===== src/rtl/isa_camac_bus_bridge.sv =====
// Bridges byte-wide ISA I/O accesses in a fixed address window onto CB_DATA_WIDTH-bit CAMAC registers.
// CHRDY stays low through the CAMAC handshake (bounded by TIMEOUT) plus WAIT_STATES cycles.
module isa_camac_bus_bridge #(
    parameter logic [9:0] BASE_ADDR     = 10'h100,
    parameter int         NUM_REGS      = 8,
    parameter int         CB_DATA_WIDTH = 16,
    parameter int         WAIT_STATES   = 4,
    parameter int         TIMEOUT       = 64,
    localparam int        RAW           = $clog2(NUM_REGS)
) (
    input  logic                     isa_clk,
    input  logic                     isa_reset,
    input  logic [9:0]               isa_addr,
    input  logic                     isa_ale,
    input  logic                     isa_aen,
    input  logic                     isa_ior,
    input  logic                     isa_iow,
    input  logic [7:0]               isa_data_in,
    output logic [7:0]               isa_data_out,
    output logic                     isa_data_oe,
    output logic                     isa_chrdy,
    output logic [RAW-1:0]           cb_addr,
    output logic [CB_DATA_WIDTH-1:0] cb_wdata,
    output logic                     cb_wr,
    output logic                     cb_rd,
    input  logic [CB_DATA_WIDTH-1:0] cb_rdata,
    input  logic                     cb_ack,
    input  logic                     err_clr,
    output logic                     timeout_err
);

    typedef enum logic [1:0] {ST_IDLE, ST_CAMAC, ST_WAIT, ST_HOLD} state_t;

    localparam logic [7:0]  TMO_LAST  = 8'(TIMEOUT - 1);
    localparam logic [7:0]  WAIT_LAST = 8'(WAIT_STATES - 1);
    localparam logic [10:0] WIN_END   = 11'(BASE_ADDR) + 11'(2 * NUM_REGS);

    logic [9:0]               r_addr;
    logic                     r_aen;
    logic                     r_ior_s1, r_ior_s2, r_ior_s3;
    logic                     r_iow_s1, r_iow_s2, r_iow_s3;
    state_t                   r_state;
    state_t                   w_state_nxt;
    logic [7:0]               r_cnt;
    logic                     r_is_read;
    logic                     r_hi;
    logic [7:0]               r_lo;
    logic [CB_DATA_WIDTH-1:0] r_snap;

    logic [9:0]     w_offset;
    logic [RAW-1:0] w_idx;
    logic           w_bsel;
    logic           w_hit;
    logic           w_ior_fall, w_iow_fall;
    logic           w_rd_start, w_wr_start;
    logic           w_ack, w_tmo;
    logic           w_strobe_hi;
    logic [7:0]     w_hi_byte;

    assign w_offset    = r_addr - BASE_ADDR;
    assign w_idx       = RAW'(w_offset >> 1);
    assign w_bsel      = w_offset[0];
    assign w_hit       = !r_aen && ({1'b0, r_addr} >= 11'(BASE_ADDR)) && ({1'b0, r_addr} < WIN_END);
    assign w_ior_fall  = r_ior_s3 && !r_ior_s2;
    assign w_iow_fall  = r_iow_s3 && !r_iow_s2;
    // A falling strobe only counts while the other strobe is high; both low together is ignored.
    assign w_rd_start  = w_ior_fall && r_iow_s2 && w_hit;
    assign w_wr_start  = w_iow_fall && r_ior_s2 && w_hit;
    assign w_ack       = (r_state == ST_CAMAC) && cb_ack;
    assign w_tmo       = (r_state == ST_CAMAC) && !cb_ack && (r_cnt == TMO_LAST);
    // Level rather than edge, so a strobe released early during CAMAC/WAIT cannot strand HOLD.
    assign w_strobe_hi = r_is_read ? r_ior_s2 : r_iow_s2;
    assign w_hi_byte   = 8'(r_snap[CB_DATA_WIDTH-1:8]);

    always_ff @(posedge isa_clk) begin
        if (!isa_reset) begin
            r_state <= ST_IDLE;
        end else begin
            r_state <= w_state_nxt;
        end
    end

    always_comb begin
        w_state_nxt = r_state;
        case (r_state)
            ST_IDLE: begin
                if (w_rd_start) begin
                    w_state_nxt = w_bsel ? ST_HOLD : ST_CAMAC;
                end else if (w_wr_start) begin
                    w_state_nxt = w_bsel ? ST_CAMAC : ST_HOLD;
                end
            end
            ST_CAMAC: begin
                if (w_ack || w_tmo) begin
                    w_state_nxt = (WAIT_STATES == 0) ? ST_HOLD : ST_WAIT;
                end
            end
            ST_WAIT: begin
                if (r_cnt == WAIT_LAST) begin
                    w_state_nxt = ST_HOLD;
                end
            end
            ST_HOLD: begin
                if (w_strobe_hi) begin
                    w_state_nxt = ST_IDLE;
                end
            end
            default: w_state_nxt = ST_IDLE;
        endcase
    end

    always_comb begin
        isa_chrdy    = 1'b1;
        isa_data_oe  = 1'b0;
        isa_data_out = 8'h00;
        if (r_state == ST_CAMAC || r_state == ST_WAIT) begin
            isa_chrdy = 1'b0;
        end
        if (r_is_read && r_state != ST_IDLE) begin
            isa_data_oe  = 1'b1;
            isa_data_out = r_hi ? w_hi_byte : r_snap[7:0];
        end
    end

    always_ff @(posedge isa_clk) begin
        if (!isa_reset) begin
            r_addr      <= '0;
            r_aen       <= 1'b0;
            r_ior_s1    <= 1'b0;
            r_ior_s2    <= 1'b0;
            r_ior_s3    <= 1'b0;
            r_iow_s1    <= 1'b0;
            r_iow_s2    <= 1'b0;
            r_iow_s3    <= 1'b0;
            r_cnt       <= '0;
            r_is_read   <= 1'b0;
            r_hi        <= 1'b0;
            r_lo        <= '0;
            r_snap      <= '0;
            cb_addr     <= '0;
            cb_wdata    <= '0;
            cb_wr       <= 1'b0;
            cb_rd       <= 1'b0;
            timeout_err <= 1'b0;
        end else begin
            if (isa_ale) begin
                r_addr <= isa_addr;
                r_aen  <= isa_aen;
            end
            r_ior_s1 <= isa_ior;
            r_ior_s2 <= r_ior_s1;
            r_ior_s3 <= r_ior_s2;
            r_iow_s1 <= isa_iow;
            r_iow_s2 <= r_iow_s1;
            r_iow_s3 <= r_iow_s2;
            r_cnt    <= (w_state_nxt != r_state) ? 8'd0 : 8'(r_cnt + 8'd1);
            cb_wr    <= 1'b0;
            cb_rd    <= 1'b0;

            if (r_state == ST_IDLE) begin
                if (w_rd_start) begin
                    r_is_read <= 1'b1;
                    r_hi      <= w_bsel;
                    if (!w_bsel) begin
                        cb_addr <= w_idx;
                        cb_rd   <= 1'b1;
                    end
                end else if (w_wr_start) begin
                    r_is_read <= 1'b0;
                    r_hi      <= w_bsel;
                    if (w_bsel) begin
                        cb_addr  <= w_idx;
                        cb_wdata <= {isa_data_in[CB_DATA_WIDTH-9:0], r_lo};
                        cb_wr    <= 1'b1;
                    end else begin
                        r_lo <= isa_data_in;
                    end
                end
            end

            if (w_ack && r_is_read) begin
                r_snap <= cb_rdata;
            end else if (w_tmo) begin
                r_snap <= '1;
            end

            if (w_tmo) begin
                timeout_err <= 1'b1;
            end else if (err_clr) begin
                timeout_err <= 1'b0;
            end
        end
    end

endmodule

===== config.mk =====
export PLATFORM = asap7
export DESIGN_NAME = isa_camac_bus_bridge
export DESIGN_NICKNAME = d
export VERILOG_FILES = /design/src/rtl/isa_camac_bus_bridge.sv
export SDC_FILE = /design/constraint.sdc
export NUM_CORES = 1
export LEC_CHECK = 0
export BUFFER_PORTS_ARGS = -buffer_cell BUFx2_ASAP7_75t_R
export CORE_ASPECT_RATIO = 1.2
export CORE_MARGIN = 1.2
export CORE_UTILIZATION = 35
export CORNER = WC
export CTS_BUF_LIST = BUFx16f_ASAP7_75t_R
export CTS_CLUSTER_DIAMETER = 10
export DETAILED_ROUTE_END_ITERATION = 8
export GPL_TIMING_DRIVEN = 0
export SLEW_MARGIN = 20
export SYNTH_ARGS = -nofsm -noshare
export SYNTH_HDL_FRONTEND = slang
export SYNTH_SLANG_ARGS = --single-unit

===== constraint.sdc =====
# times in ps, capacitances in fF
create_clock -name isa_clk -period 620 [get_ports isa_clk]
set_input_delay 62 -clock isa_clk [delete_from_list [all_inputs] [get_ports isa_clk]]
set_output_delay 62 -clock isa_clk [all_outputs]
set_load 1 [all_outputs]

==> out/results.ini, run 1 <==
[place]
gp_congestion=0.516
pre_cts_ws_ps=155
place_inst=576
place_area_um2=59.1
port_buffers=72
place_hpwl_um=753

[sta]
rsz0062_at_grt=no
skew_ps=4.29
slew_violations=0
slew_headroom_pct=72.8
fmax_mhz=2140
final-hold-violation-count=0
final-setup-viol-count=0
fin_setup_tns_ps=0
whs_ps=28.5
setup_ws_ps=154
fin_crit_ps=466
worst_slew_pin_slew_ps=87.0
fin_crit_sh_pct=75.2

[drt]
ant_nets=0
wirelength_m2_um=430
vias_per_cell=5.95
wl_um=998
drc_errors=0
wl_per_cell_um=1.69
highest_layer=M5
dr_wl_m4_um=77
first_iter_violations=42
dr_wl_m3_um=447
drt_pass1_iterations=4
vias=3524

[setup_path]
cp_slowest_cell=DFFHQNx1
crit_type=reg -> reg
crit_fanout=10
cp.buffers_inverters=4
max_stage_delay_ps=105
crit_arrival_ps=512
crit_path_frequent_cell=BUFx3
start_kind=flop
crit_path_cell_trace=INVx1, OR5x1, OR3x1, BUFx3, BUFx3, NAND2x1, OA211x2, BUFx2
cpLargestDelayFamily=buffers and inverters
reg2regPathDepth=8
end_kind=flop
worstPathRequired_ps=666
crit_cells=8

[clocking]
cts_buffer_depth=2
postCtsSetupBuffers=0
cts.sinks=75
cts_resized=0
clk_latency_ps=65
clk_pin_slew_ps=15
cts_hold_buf=0
tritoncts=built
htree_levels=3
ctsRootBufferMaster=BUFx16f
cts_made_buffers=9

[final_layout]
num_antenna_cells=0
multi_input_area_um2=21.7
final_area_um2=62.9
n_fill_cell=733
drive_above_1_share_pct=56.9
register_area_um2=21.9
fin_cells=592
syn2layout_area_growth_pct=23.2
final_nets=533

[power]
ir_worst_vdd_mv=2.61
p_leak_nw=932
p_per_area_nw_per_um2=4410

[logic_synthesis]
yosysTopAreaCellShare_pct=42.9
async_reset_ff_share_pct=0
synth_fp_nets=450
synth_most_common_cell=DFFHQNx1
synth_seq_area_share_pct=42.9
yosysUniqueCellTypes=30
synthFlopType=DFFHQNx1
synth_seq_cells=75
yosysWarnings=1
avgSynthCellArea_um2=0.125
yosysTopAreaCell=DFFHQNx1
syn_area_um2=51.0
synth_area_leaders=DFFHQNx1 (43%), OA211x2 (11%), BUFx2 (8.6%)
syn_inst=408
ys_top_cells_by_count=DFFHQNx1 (75), BUFx2 (60), INVx1 (58), OA211x2 (47), NAND2x1 (43)

[floorplan]
start_util_pct=35.9
core_area_um2=142
ioPinCount=74
placementRows=48
die_w_um=13.4
die_area_um2=210
die_y_um=15.6

[global_route]
grtUsageTotal_pct=5.91
globalRoute.totalOverflow=0
grt_pass1_wl_mm=1.60
grt_pass1_vias=3365
grt_max_degree=13

[worst_hold_path]
hold_path.class=in -> reg
min_path_cells=2

[flow_run]
drv_cap=0

[status]
outcome=complete, no violations

[final cells by class]
type	count	share of cell area, %
plain buffers	66	7.84
clock buffers	11	5.61
clock inverters	5	0.441
inverters	58	4.04
multi-input cells	209	34.5
flip-flops and latches	75	34.8
well taps	96	4.45
repair buffers	72	8.35
[cells in the final DEF (no fill, tap or decap), types with 2 or more instances in the layout]
cell,Yosys,layout
BUFx2,60,132
DFFHQNx1,75,75
INVx1,58,60
OA211x2,47,47
NAND2x1,43,43
OA21x2,38,38
AND2x2,16,16
BUFx16f,0,11
NOR2x1,8,8
OR2x2,8,8
AND4x2,7,7
AND3x1,6,6
BUFx3,5,5
OR3x1,5,5
AO21x1,4,4
XOR2x2,4,4
AND5x1,3,3
OAI21x1,3,3
XNOR2x2,2,2
AND4x1,2,2
OR5x1,2,2
OR4x2,2,2
AND3x2,2,2
INVx2,0,2
[cells by family after synthesis]
family	count (synthesis)	synth area share, %
flops	75	42.9
simple gates	108	19.9
buf+inv	124	14.6
xor+xnor	6	1.89
compound gates	95	20.7
[metrics by stage]
step                      utilization (%)  power, mW
after floorplan                         -      0.131
after global placement               41.6      0.136
after detailed placement             41.6      0.136
after CTS                            44.3      0.280
after global routing                 44.3      0.284
final                                44.3      0.277
[state kept, by name (all words and copies together) (netlist names), 2 cells and up]
name	cells
r_lo	8
r_state	2
cb_wdata	16
r_cnt	8
cb_addr	3
r_snap	16
r_addr	10
[layer usage]
metal	vias up	global-route usage (%)
M1	1470	-
M2	1870	13.5
M3	137	10.9
M4	47	2.40
M5	0	2.20
M6	0	0
M7	-	0
[worst register-to-register path: stages, from the launching register on]
cell      delay [ps]
DFFHQNx1         105
INVx1             40
OR5x1             79
OR3x1             51
BUFx3             41
BUFx3             47
NAND2x1           20
OA211x2           40
BUFx2             25
[final timing paths]
kind	end	from	slack [ps]
worst min register to register	r_iow_s2	r_iow_s1	90
worst min-delay path	r_ior_s1	isa_ior	29
worst max-delay path	r_lo[7]	r_state[0]	154
worst max register to register	r_lo[7]	r_state[0]	154
[where the power goes]
group          switching (mW)  total (mW)  internal [mW]  leakage [nW]
sequential            0.00189       0.118          0.116           194
clock                  0.0474       0.144         0.0963          81.0
combinational         0.00601      0.0156        0.00896           658
total                  0.0553       0.277          0.221           932
No activity file was read; power rests on OpenSTA's default activity.
==> run 2: changes to the inputs <==
==> constraint.sdc (replaced) <==
# times in ps, capacitances in fF
create_clock -name isa_clk -period 426 [get_ports isa_clk]
set_input_delay 42.6 -clock isa_clk [delete_from_list [all_inputs] [get_ports isa_clk]]
set_output_delay 42.6 -clock isa_clk [all_outputs]
set_load 1 [all_outputs]
==> run 2 against run 1 <==
Global-route usage increased by 0.088 points; die area unchanged; count of clock-buffer cells in the layout decreased by 2; wire length up 1.7%; via count grew 3.8%; sequential share of layout area is 0.90 points lower; clock skew grew 1.1 ps.
==> out/results.ini, run 2 (synthesis results as in run 1) <==
[final_layout]
largestRegisters=cb_wdata: 16 flops, r_snap: 16 flops, r_addr: 10 flops
syn2layout_area_growth_pct=26.5
postLayoutCoreUtil_pct=45.4  ; +1.2 points
fin_cells=614  ; +3.7%
num_antenna_cells=0  ; unchanged
drive_above_1_share_pct=59.7  ; +2.8 points
final_nets=555  ; +4.1%
layout_commonest_cell=BUFx2
layout_common_cells=BUFx2 (152), DFFHQNx1 (75), INVx1 (57)

[sta]
skew_ps=5.43  ; +1.14 ps
final-setup-viol-count=0  ; unchanged
rsz0062_at_grt=no
fin_crit_sh_pct=97.6  ; +22 points
fin_crit_ps=416  ; -50.7 ps
worst_slew_pin_slew_ps=114  ; +26.9 ps
slew_violations=0  ; unchanged
final-hold-violation-count=0  ; unchanged
setup_ws_ps=10.2  ; -143 ps
fmax_mhz=2410  ; +12%
slew_headroom_pct=64.4  ; -8.4 points

[setup_path]
crit_fanout=10  ; unchanged
cp_slowest_cell=DFFHQNx1
max_stage_delay_ps=95  ; -10 ps
start_kind=flop
worstPathRequired_ps=485  ; -180 ps
end_kind=flop
crit_arrival_ps=475  ; -37 ps
crit_path_cell_trace=INVx2, OR5x1, OR3x1, BUFx6f, OR2x2, OA211x2, BUFx2
cpLargestDelayFamily=simple AND/OR/NAND/NOR gates
cp.buffers_inverters=3  ; -1
crit_type=reg -> reg

[drt]
wl_mm=1.02  ; +1.7%
first_iter_violations=98  ; +130%
wl_per_cell_um=1.65  ; -1.9%
ant_nets=0  ; unchanged
vias=3657  ; +3.8%
drc_errors=0  ; unchanged
drt_pass1_iterations=2  ; -2
vias_per_cell=5.96  ; about the same

[global_route]
grt_pass1_vias=3489  ; +3.7%
grtUsageTotal_pct=6.00  ; +0.088 points
m2_usage_pct=13.0  ; -0.49 points
globalRoute.totalOverflow=0  ; unchanged
m3_usage_pct=11.6  ; +0.70 points
m4_usage_pct=2.72  ; +0.32 points
busiest_layer=M2
grt_pass1_wl_mm=1.63  ; +1.8%
grt_max_degree=18  ; +5

[floorplan]
ioPinCount=74  ; unchanged
die_y_um=15.6  ; unchanged
core_area_um2=142  ; unchanged
placementRows=48  ; unchanged
start_util_pct=35.9  ; unchanged
die_area_um2=210  ; unchanged
die_w_um=13.4  ; unchanged

[power]
p_leak_nw=968  ; +3.8%
finalPower_mw=0.383  ; +38%
ir_worst_vdd_mv=3.82  ; +46%
p_per_area_nw_per_um2=5940  ; +35%

[clocking]
clk_latency_ps=66  ; about the same
cts.sinks=75  ; unchanged
tritoncts=built
cts_buffer_depth=2  ; unchanged
cts_made_buffers=9  ; unchanged
htree_levels=3  ; unchanged
clk_pin_slew_ps=16  ; about the same
ctsRootBufferMaster=BUFx16f

[worst_hold_path]
hold_path.class=in -> reg

[place]
place_hpwl_um=747  ; -0.89%
port_buffers=72  ; unchanged
pre_cts_ws_ps=-27.8  ; -183 ps
place_inst=576  ; unchanged
gp_congestion=0.512  ; -0.70%

[status]
outcome=complete, no violations

[flow_run]
drv_cap=0  ; unchanged

run 2: changes by cell type in the layout (fill, tap and decap cells not counted), moves of 2 or more:
cell     delta
BUFx16f     -2
BUFx2      +20
BUFx6f      +3
INVx1       -3
INVx2       +4
run 2: routing by layer:
| layer | part of all wire (%) | wire length (um) |
|---|---|---|
| M7 | 0 | 0 |
| M6 | 0 | 0 |
| M5 | 3.7 | 38 |
| M4 | 8.8 | 89 |
| M3 | 47 | 476 |
| M2 | 40 | 410 |
run 2: worst paths after layout:
kind,from,endpoint,slack (ps),depth (start not counted)
worst max-delay path,r_state[0],cb_wdata[8],10,7
worst max register to register,r_state[0],cb_wdata[8],10,7
worst min-delay path,isa_iow,r_iow_s1,8,2
worst min register to register,r_ior_s1,r_ior_s2,92,2
run 2: report_power, final:
group          leakage, nW  internal [mW]  switching, mW
clock                 69.7          0.117         0.0694
sequential             194          0.169        0.00212
combinational          704         0.0146         0.0102
total                  968          0.300         0.0817
run 2: timing repair:
action                     CTS  global route
gates cloned                 0             0
setup endpoints to repair   48            30
gates resized for setup      5             4
pin swaps                    4             5
setup buffers               10            14
hold buffers                 0             0
run 2: final cells by class:
class | count | area, um2
inverter | 58 | 2.57
tap | 96 | 2.80
fill | 775 | 77.5
buffer | 64 | 4.97
clock buffer | 9 | 2.89
timing repair buffer | 96 | 7.01
sequential | 75 | 21.9
clock inverter | 7 | 0.452
multi-input combinational | 209 | 22.0
run 2: per-stage QoR:
step	hold slack, ps	TNS, ps	cell area [um2]
floorplan	52.2	0	51.3
global placement	78.5	-751	59.3
detailed placement	78.3	-693	59.3
CTS	6.03	0	63.6
global route	6.62	0	64.5
finish	7.57	0	64.5
==> run 3: changes to the inputs <==
--- a/config.mk
+++ b/config.mk
@@ -8,7 +8,7 @@
 export BUFFER_PORTS_ARGS = -buffer_cell BUFx2_ASAP7_75t_R
 export CORE_ASPECT_RATIO = 1.2
 export CORE_MARGIN = 1.2
-export CORE_UTILIZATION = 35
+export CORE_UTILIZATION = 30
 export CORNER = WC
 export CTS_BUF_LIST = BUFx16f_ASAP7_75t_R
 export CTS_CLUSTER_DIAMETER = 10
==> run 3 against run 2 <==
Sequential share of layout area decreased by 0.31 points; global-route usage shrank 0.47 points; count of clock-buffer cells in the layout unchanged; design area is 0.93% higher; utilization fell by 6.2 points; hold slack gained 1.3 ps; clock skew is 0.25 ps lower; maximum frequency decreased by 1.1%; critical path type unchanged; critical endpoint is now r_lo[1]; largest cell class unchanged; highest routed layer unchanged.
==> out/results.ini, run 3 (synthesis results as in run 1) <==
[status]
outcome=complete, no violations

[setup_path]
crit_type=reg -> reg
crit_arrival_ps=467  ; -8 ps
r2r_slack_ps=6  ; -5 ps
endpoint=r_lo[1]
reg2regPathDepth=8  ; +1
reg2reg_from=r_state[0]
rr_endpoint=r_lo[1]
start_kind=flop
crit_fanout=7  ; -3
worstPathRequired_ps=472  ; -13 ps
end_kind=flop
startpoint=r_state[0]

[sta]
slew_headroom_pct=65.7  ; +1.3 points
worst_slew_pin_slew_ps=110  ; -4.13 ps
setup_ws_ps=5.59  ; -4.62 ps
final-setup-viol-count=0  ; unchanged
slew_violations=0  ; unchanged
fmax_mhz=2380  ; -1.1%
fin_setup_tns_ps=0  ; unchanged
final-hold-violation-count=0  ; unchanged
fin_crit_sh_pct=98.7  ; +1.1 points
skew_ps=5.17  ; -0.254 ps
fin_crit_ps=420  ; +4.62 ps
rsz0062_at_grt=yes

[place]
place_inst=584  ; +1.4%
pre_cts_ws_ps=-25.8  ; +2.00 ps
place_hpwl_um=784  ; +5.0%
place_area_um2=59.5  ; +0.39%
port_buffers=72  ; unchanged
gp_congestion=0.547  ; +6.8%

[power]
switching_share_pct=21.3  ; -0.078 points
p_leak_nw=982  ; +1.4%
p_int_mw=0.300  ; -0.14%
pwr-share-seq_pct=44.8  ; +0.2 points
p_per_area_nw_per_um2=5870  ; -1.2%
pwr-share-clk_pct=48.6  ; about the same
finalPower_mw=0.382  ; -0.24%
p_comb_share_pct=6.7  ; about the same
netSwitchingPower_mw=0.0812  ; -0.60%
ir_worst_vdd_mv=2.11  ; -45%

[global_route]
grt_max_degree=18  ; unchanged
grtUsageTotal_pct=5.52  ; -0.47 points
globalRoute.totalOverflow=0  ; unchanged
grt_pass1_wl_mm=1.70  ; +4.2%
grt_pass1_vias=3567  ; +2.2%

[clocking]
cts_hold_buf=0  ; unchanged
cts_buffer_depth=2  ; unchanged
cts.sinks=75  ; unchanged
ctsRootBufferMaster=BUFx16f
cts_made_buffers=9  ; unchanged
tritoncts=built
clk_latency_ps=66  ; about the same
htree_levels=3  ; unchanged
clk_pin_slew_ps=15  ; about the same

[final_layout]
syn2layout_area_growth_pct=27.7
largestRegisters=cb_wdata: 16 flops, r_snap: 16 flops, r_addr: 10 flops
layout_common_cells=BUFx2 (148), DFFHQNx1 (75), INVx1 (56)
drive_above_1_share_pct=60.0  ; +0.39 points
final_area_um2=65.1  ; +0.93%
multi_input_area_um2=22.0  ; +0.27%
fin_cells=622  ; +1.3%
num_antenna_cells=0  ; unchanged
n_fill_cell=844  ; +8.9%
register_area_um2=21.9  ; unchanged
layout_commonest_cell=BUFx2
final_nets=555  ; unchanged

[drt]
wirelength_m2_um=446  ; +8.8%
dr_wl_m3_um=493  ; +3.6%
drt_pass1_iterations=3  ; +1
vias_per_cell=5.97  ; +0.25%
wl_mm=1.07  ; +5.3%
first_iter_violations=71  ; -28%
drc_errors=0  ; unchanged
dr_wl_m4_um=91  ; +2.2%
ant_nets=0  ; unchanged
vias=3714  ; +1.6%
highest_layer=M5
wl_per_cell_um=1.72  ; +4.0%

[worst_hold_path]
hold_path.class=in -> reg

[flow_run]
drv_cap=0  ; unchanged

[floorplan]
die_area_um2=239  ; +14%
ioPinCount=74  ; unchanged
die_w_um=14.3  ; +6.6%
start_util_pct=30.7  ; -5.2 points
core_area_um2=166  ; +17%
placementRows=52  ; +8.3%
die_y_um=16.7  ; +6.8%

==> run 3: repair_timing <==
| item | 4_1_cts | 5_1_grt |
|---|---|---|
| setup buffers | 9 | 15 |
| setup endpoints to repair | 47 | 47 |
| resized for setup | 3 | 8 |
| pin swaps | 0 | 10 |
| cloned | 0 | 1 |
==> run 3: final cells by class <==
class                           count  share of cell area (%)
Buffer                             63                    7.81
Sequential cell                    75                    33.6
Clock inverter                      7                   0.672
Clock buffer                        9                    4.43
Timing Repair Buffer               97                    11.1
Inverter                           58                    3.94
Multi-Input combinational cell    209                    33.8
Tap cell                          104                    4.66
==> run 3: critical path, stage by stage (launching register included) <==
cell and delay (ps):
DFFHQNx1 95, INVx2 23, OR5x1 78, OR3x1 56, BUFx6f 37, BUFx3 31, NAND2x1 13, OA211x2 41
BUFx2 26
==> run 3: per-layer routing <==
metal  vias up  track usage [%]
M4          41             2.23
M3         186             10.5
M2        1973             12.2
M5           0             2.22
M6           0                0
M1        1514                -
M7           -                0
==> run 3: worst min path at each step <==
stage                     slack, ps        to  cells after the start  startpoint
after floorplan                  52  r_ior_s1                      1     isa_ior
after global placement           80  r_ior_s1                      2     isa_ior
after detailed placement         80  r_iow_s1                      2     isa_iow
after CTS                         8  r_iow_s1                      2     isa_iow
after global routing              6  r_iow_s1                      2     isa_iow
final                             9  r_iow_s1                      2     isa_iow
==> run 3: power groups by stage <==
stage | sequential [mW] | combinational, mW | clock, mW
global route | 0.171 | 0.0269 | 0.193
global placement | 0.176 | 0.0226 | 0
detailed placement | 0.176 | 0.0227 | 0
floorplan | 0.175 | 0.0153 | 0
finish | 0.171 | 0.0255 | 0.186
CTS | 0.171 | 0.0245 | 0.187
==> run 3: metrics by stage <==
stage | utilization (%) | hold slack [ps]
after floorplan | - | 52.2
after global routing | 39.2 | 6.10
after global placement | 35.9 | 80.0
final | 39.2 | 8.82
after CTS | 38.4 | 8.06
after detailed placement | 35.9 | 80.2
